### src/rtl/regfile_mp.sv
// regfile_mp: multi-port register file with write-pending scoreboard.
// Optional same-cycle write-to-read forwarding is enabled by defining REGFILE_MP_BYPASS_EN.
module regfile_mp #(
  parameter int WIDTH = 32,
  parameter int DEPTH = 32,
  parameter int NUM_READ = 2,
  localparam int AW = $clog2(DEPTH)
) (
  input  logic                      clk,
  input  logic                      reset,
  input  logic [NUM_READ*AW-1:0]    rd_addr_flat,
  output logic [NUM_READ*WIDTH-1:0] rd_data_flat,
  output logic [NUM_READ-1:0]       rd_busy,
  input  logic                      wr_en0,
  input  logic                      wr_en1,
  input  logic [AW-1:0]             wr_addr0,
  input  logic [AW-1:0]             wr_addr1,
  input  logic [WIDTH-1:0]          wr_data0,
  input  logic [WIDTH-1:0]          wr_data1,
  input  logic                      rsv_en,
  input  logic [AW-1:0]             rsv_addr,
  output logic [AW:0]               busy_count
);
  logic [WIDTH-1:0] mem [DEPTH];
  logic [DEPTH-1:0] busy, busy_nxt;
  logic [AW:0]      cnt_nxt;
  // next busy bits: reserve wins over write-back clear, x0 never busy
  always_comb begin
    busy_nxt = '0;
    for (int r = 1; r < DEPTH; r++)
      busy_nxt[r] = (rsv_en && rsv_addr == AW'(r)) ? 1'b1 :
                    ((wr_en0 && wr_addr0 == AW'(r)) || (wr_en1 && wr_addr1 == AW'(r))) ? 1'b0 : busy[r];
  end
  // population count of the next busy vector
  always_comb begin
    cnt_nxt = '0;
    for (int r = 0; r < DEPTH; r++)
      cnt_nxt = cnt_nxt + (AW+1)'(busy_nxt[r]);
  end
  // storage and scoreboard; port 1 is written last so it wins an address tie
  always_ff @(posedge clk or posedge reset) begin
    if (reset) begin
      for (int r = 0; r < DEPTH; r++) mem[r] <= '0;
      busy       <= '0;
      busy_count <= '0;
    end else begin
      if (wr_en0 && wr_addr0 != '0) mem[wr_addr0] <= wr_data0;
      if (wr_en1 && wr_addr1 != '0) mem[wr_addr1] <= wr_data1;
      busy       <= busy_nxt;
      busy_count <= cnt_nxt;
    end
  end
  for (genvar i = 0; i < NUM_READ; i++) begin : g_rd
    logic [AW-1:0]    a;
    logic [WIDTH-1:0] q;
    logic             h0, h1;
    assign a  = rd_addr_flat[i*AW +: AW];
    assign q  = (a == '0) ? '0 : mem[a];
    assign h0 = wr_en0 && wr_addr0 == a && a != '0;
    assign h1 = wr_en1 && wr_addr1 == a && a != '0;
`ifdef REGFILE_MP_BYPASS_EN
    assign rd_data_flat[i*WIDTH +: WIDTH] = h1 ? wr_data1 : h0 ? wr_data0 : q;
    assign rd_busy[i] = busy[a] && !(h0 || h1);
`else
    assign rd_data_flat[i*WIDTH +: WIDTH] = q;
    assign rd_busy[i] = busy[a] && !(1'b0 && (h0 || h1));
`endif
  end
endmodule

### config.mk
export PLATFORM = ihp-sg13g2
export DESIGN_NAME = regfile_mp
export DESIGN_NICKNAME = d
export VERILOG_FILES = /design/src/rtl/regfile_mp.sv
export SDC_FILE = /design/constraint.sdc
export NUM_CORES = 2
export LEC_CHECK = 0
export ABC_AREA = 1
export BUFFER_PORTS_ARGS = -buffer_cell sg13g2_buf_2
export CAP_MARGIN = 10
export CORE_ASPECT_RATIO = 1.1
export CORE_MARGIN = 20
export CORE_UTILIZATION = 50
export DETAILED_ROUTE_END_ITERATION = 12
export PLACE_DENSITY_LB_ADDON = 0.25
export SYNTH_ARGS = -nofsm -noshare
export SYNTH_HDL_FRONTEND = slang
export SYNTH_SLANG_ARGS = --single-unit
### constraint.sdc
create_clock -name clk -period 23 [get_ports clk]
set_clock_uncertainty 0.05 [all_clocks]
set_input_delay 1.15 -clock clk [delete_from_list [all_inputs] [get_ports clk]]
set_output_delay 1.15 -clock clk [all_outputs]
set_load 0.1 [all_outputs]
==> out/metrics.yaml <==
setup_path:
  crit_path_start: "rd_addr_flat[8]"
  cp-end-kind: "primary output"
  slowest_stage: "inv_1"
  worst-path-stages: 9
  rr_worst_depth: 23
  path_buf_inv: 4
  crit_arrival_ns: 4.94
  cp_slowest_stage_delay_ns: 0.87
  cp_top_family: "simple AND/OR/NAND/NOR gates"
  worstPathRequired_ns: 21.80
  cpMostUsedCell: "nor2_1"
  r2r_start: "busy[8]$_DFF_PP0_"
  path_max_fanout: 8
  startpoint_type: "input port"
  path_cells: "buf_2, nor2_1, inv_1, nor2_1, inv_1, a21oi_1, nor3_1, nor2_1, buf_2"
  path_class: "input port to primary output"
floorplanning:
  die_area_mm2: 0.276
  die_height_um: 549
  nWellTaps: 0
  io_pins: 166
  core-area_mm2: 0.234
  start_util_pct: 50.3
  die_w_um: 503
  rows: 134
global_routing:
  grt_overflow: 0
  grt_max_degree: 17
  track_usage_pct: 22.5
  grt_pass1_vias: 71600
  grt_pass1_wl_um: 674000
  antenna_found_initial: 11
clock_tree:
  clkSlewWorstSetupHoldPaths_ns: 0.02
  cts_setup_buffers: 0
  root_buffer: "buf_16"
  cts_tree: "done"
  cts_buffers: 178
  clock_latency_ns: 0.44
  clockBufferDepth: 4
  htree_levels: 5
  postCtsResizedCells: 0
  cts_hold_buffers: 0
  clkSinkCount: 1028
power_and_ir_drop:
  powerDensity_mw_per_mm2: 47.5
  p_leak_uw: 7.20
  peakVddDrop_uv: 6010
min_path:
  hold_path_depth: 2
  hold_path.class: "flop to flop"
  min-delay-start: "mem[935]$_DFFE_PP0P_"
cells_and_area:
  final_util_pct: 55.4
  final_cell_area_mm2: 0.130
  nets: 9790
  final-instance-count-excl-fill: 9717
  drive_gt1_share_pct: 4.32
  area_growth_pct: 10.2
  fillers: 13300
yosys:
  yosysSeqAreaShare_pct: 42.7
  synth_top_cell_by_area: "dfrbpq_1"
  synth_ff_type: "dfrbpq_1"
  synth.distinct_cells: 35
  synth_cells: 8975
  syn-num-nets: 9069
  synthTopCellsByArea: "dfrbpq_1 43%, o21ai_1 11%, nand2_1 9.3%"
  synth_most_common_cell: "nand2_1"
  ys_seq_elements: 1028
  yosysWarnings: 1
  syn_avg_cell_area_um2: 13.1
  syn_area_mm2: 0.118
  yosysTopAreaCellShare_pct: 42.7
  synth_common_cells: "1516 x nand2_1, 1382 x o21ai_1, 1050 x a21oi_1"
place:
  dpl.cell_count: 9516
  placement.io_buffers: 164
  hpwl_um: 387000
  place_congestion: 0.672
  place_area_mm2: 0.122
timing:
  period_minus_slack_ns: 6.14
  rsz0062_at_grt: "false"
  max_freq_mhz: 163
  maxSlewViolCount: 0
  setup_violations: 0
  worstMarginPinSlew_ns: 1.11
  period_share_pct: 26.7
  drv_fanout: 3
  tns_ns: 0
  max_slew_margin_pct: 55.7
  hold_viol_final: 0
routing:
  dr_wl_metal3_um: 217000
  drcViolationCount: 0
  routed_via_density: 8.34
  firstDrtPassIters: 5
  antenna_left: 0
  vias: 81100
  metal2_length_um: 174000
  wire_per_inst_um: 51.6
  metal4_length_um: 94700
  wirelength_um: 502000
  dr.first_iter.drc_count: 12200
status:
  outcome: "finished with violations"
  violations: "fanout limit"
run:
  cap_viol_max_count: 0
[cells by family after synthesis]
| group | synth area share (%) |
|---|---|
| AOI/OAI and AO/OA | 26.7 |
| xor gates and xnor gates | 0.320 |
| buffers and inverters | 10.1 |
| DFF | 42.7 |
| muxes | 0.508 |
| other | 0.00616 |
| and+or+nand+nor | 19.6 |
[sequential cells by signal, indices dropped and copies added (netlist names)]
register and cells:
mem 992, busy 31, busy_count 5
[report_power, final]
group	internal [µW]	switching, µW
clock	1130	618
combinational	387	770
sequential	3020	232
total	4550	1620
[worst register-to-register path, stage by stage (launching register included)]
cell      delay [ns]
dfrbpq_1        0.23
nand2_1         0.08
o21ai_1         0.22
inv_1           0.09
nand2_1         0.08
nand3_1         0.12
nand2_2         0.09
inv_2           0.05
a21oi_2         0.08
xnor2_1         0.13
xnor2_1         0.16
xnor2_1         0.17
xor2_1          0.14
nand2_1         0.08
nand3_1         0.07
inv_1           0.05
nor2b_2         0.07
xor2_1          0.15
xor2_1          0.18
xnor2_1         0.17
nand2_2         0.10
nand2_2         0.05
nand2_2         0.04
nand2_1         0.03
[per-layer routing]
layer | GRT usage, % | vias to the layer above | part of all wire (%)
Metal3 | 36.4 | 9246 | 43
Metal5 | 1.36 | - | 3.1
Metal2 | 47.2 | 37600 | 35
Metal4 | 6.27 | 1138 | 19
Metal1 | - | 33100 | -
[layout make-up]
cell class              count  area (µm²)  share of cell area (%)
inverters                 767        4210                    3.24
clock inverters             1        10.9                 0.00838
flip-flops and latches   1028       50400                    38.8
clock buffers             179        8120                    6.25
repair buffers           1538       11500                    8.82
multi-input cells        6182       55700                    42.8
tie cells                   1        7.26                 0.00559
diodes                     21         114                  0.0880
[final timing paths]
path	end	slack (ns)
setup / recovery	rd_data_flat[52]	16.86
hold / removal	mem[935]$_DFFE_PP0P_	0.26
setup reg to reg	busy_count[4]$_DFF_PP0_	20.25
hold reg to reg	mem[935]$_DFFE_PP0P_	0.26
max in group asynchronous	mem[926]$_DFFE_PP0P_	19.23
min in group asynchronous	mem[457]$_DFFE_PP0P_	1.15
[layout by cell type (no fill, tap or decap), types with 103 or more instances in the layout]
master / count
nand3_1: 814
a221oi_1: 103
o21ai_1: 1382
nor2_1: 192
dfrbpq_1: 1028
buf_1: 1374
nand2_1: 1516
a22oi_1: 640
a21oi_1: 1050
buf_2: 164
inv_1: 753
nor3_1: 174
buf_16: 179
[per-stage QoR]
step	hold WS, ns	setup WS (ns)	power, µW
final	0.258	16.86	6170
after global routing	0.270	16.98	6310
after global placement	0.248	17.22	4340
after detailed placement	0.251	17.18	4360
after CTS	0.258	17.18	6070
after floorplan	0.236	4.38	4160
No activity file was read; power rests on OpenSTA's default activity.
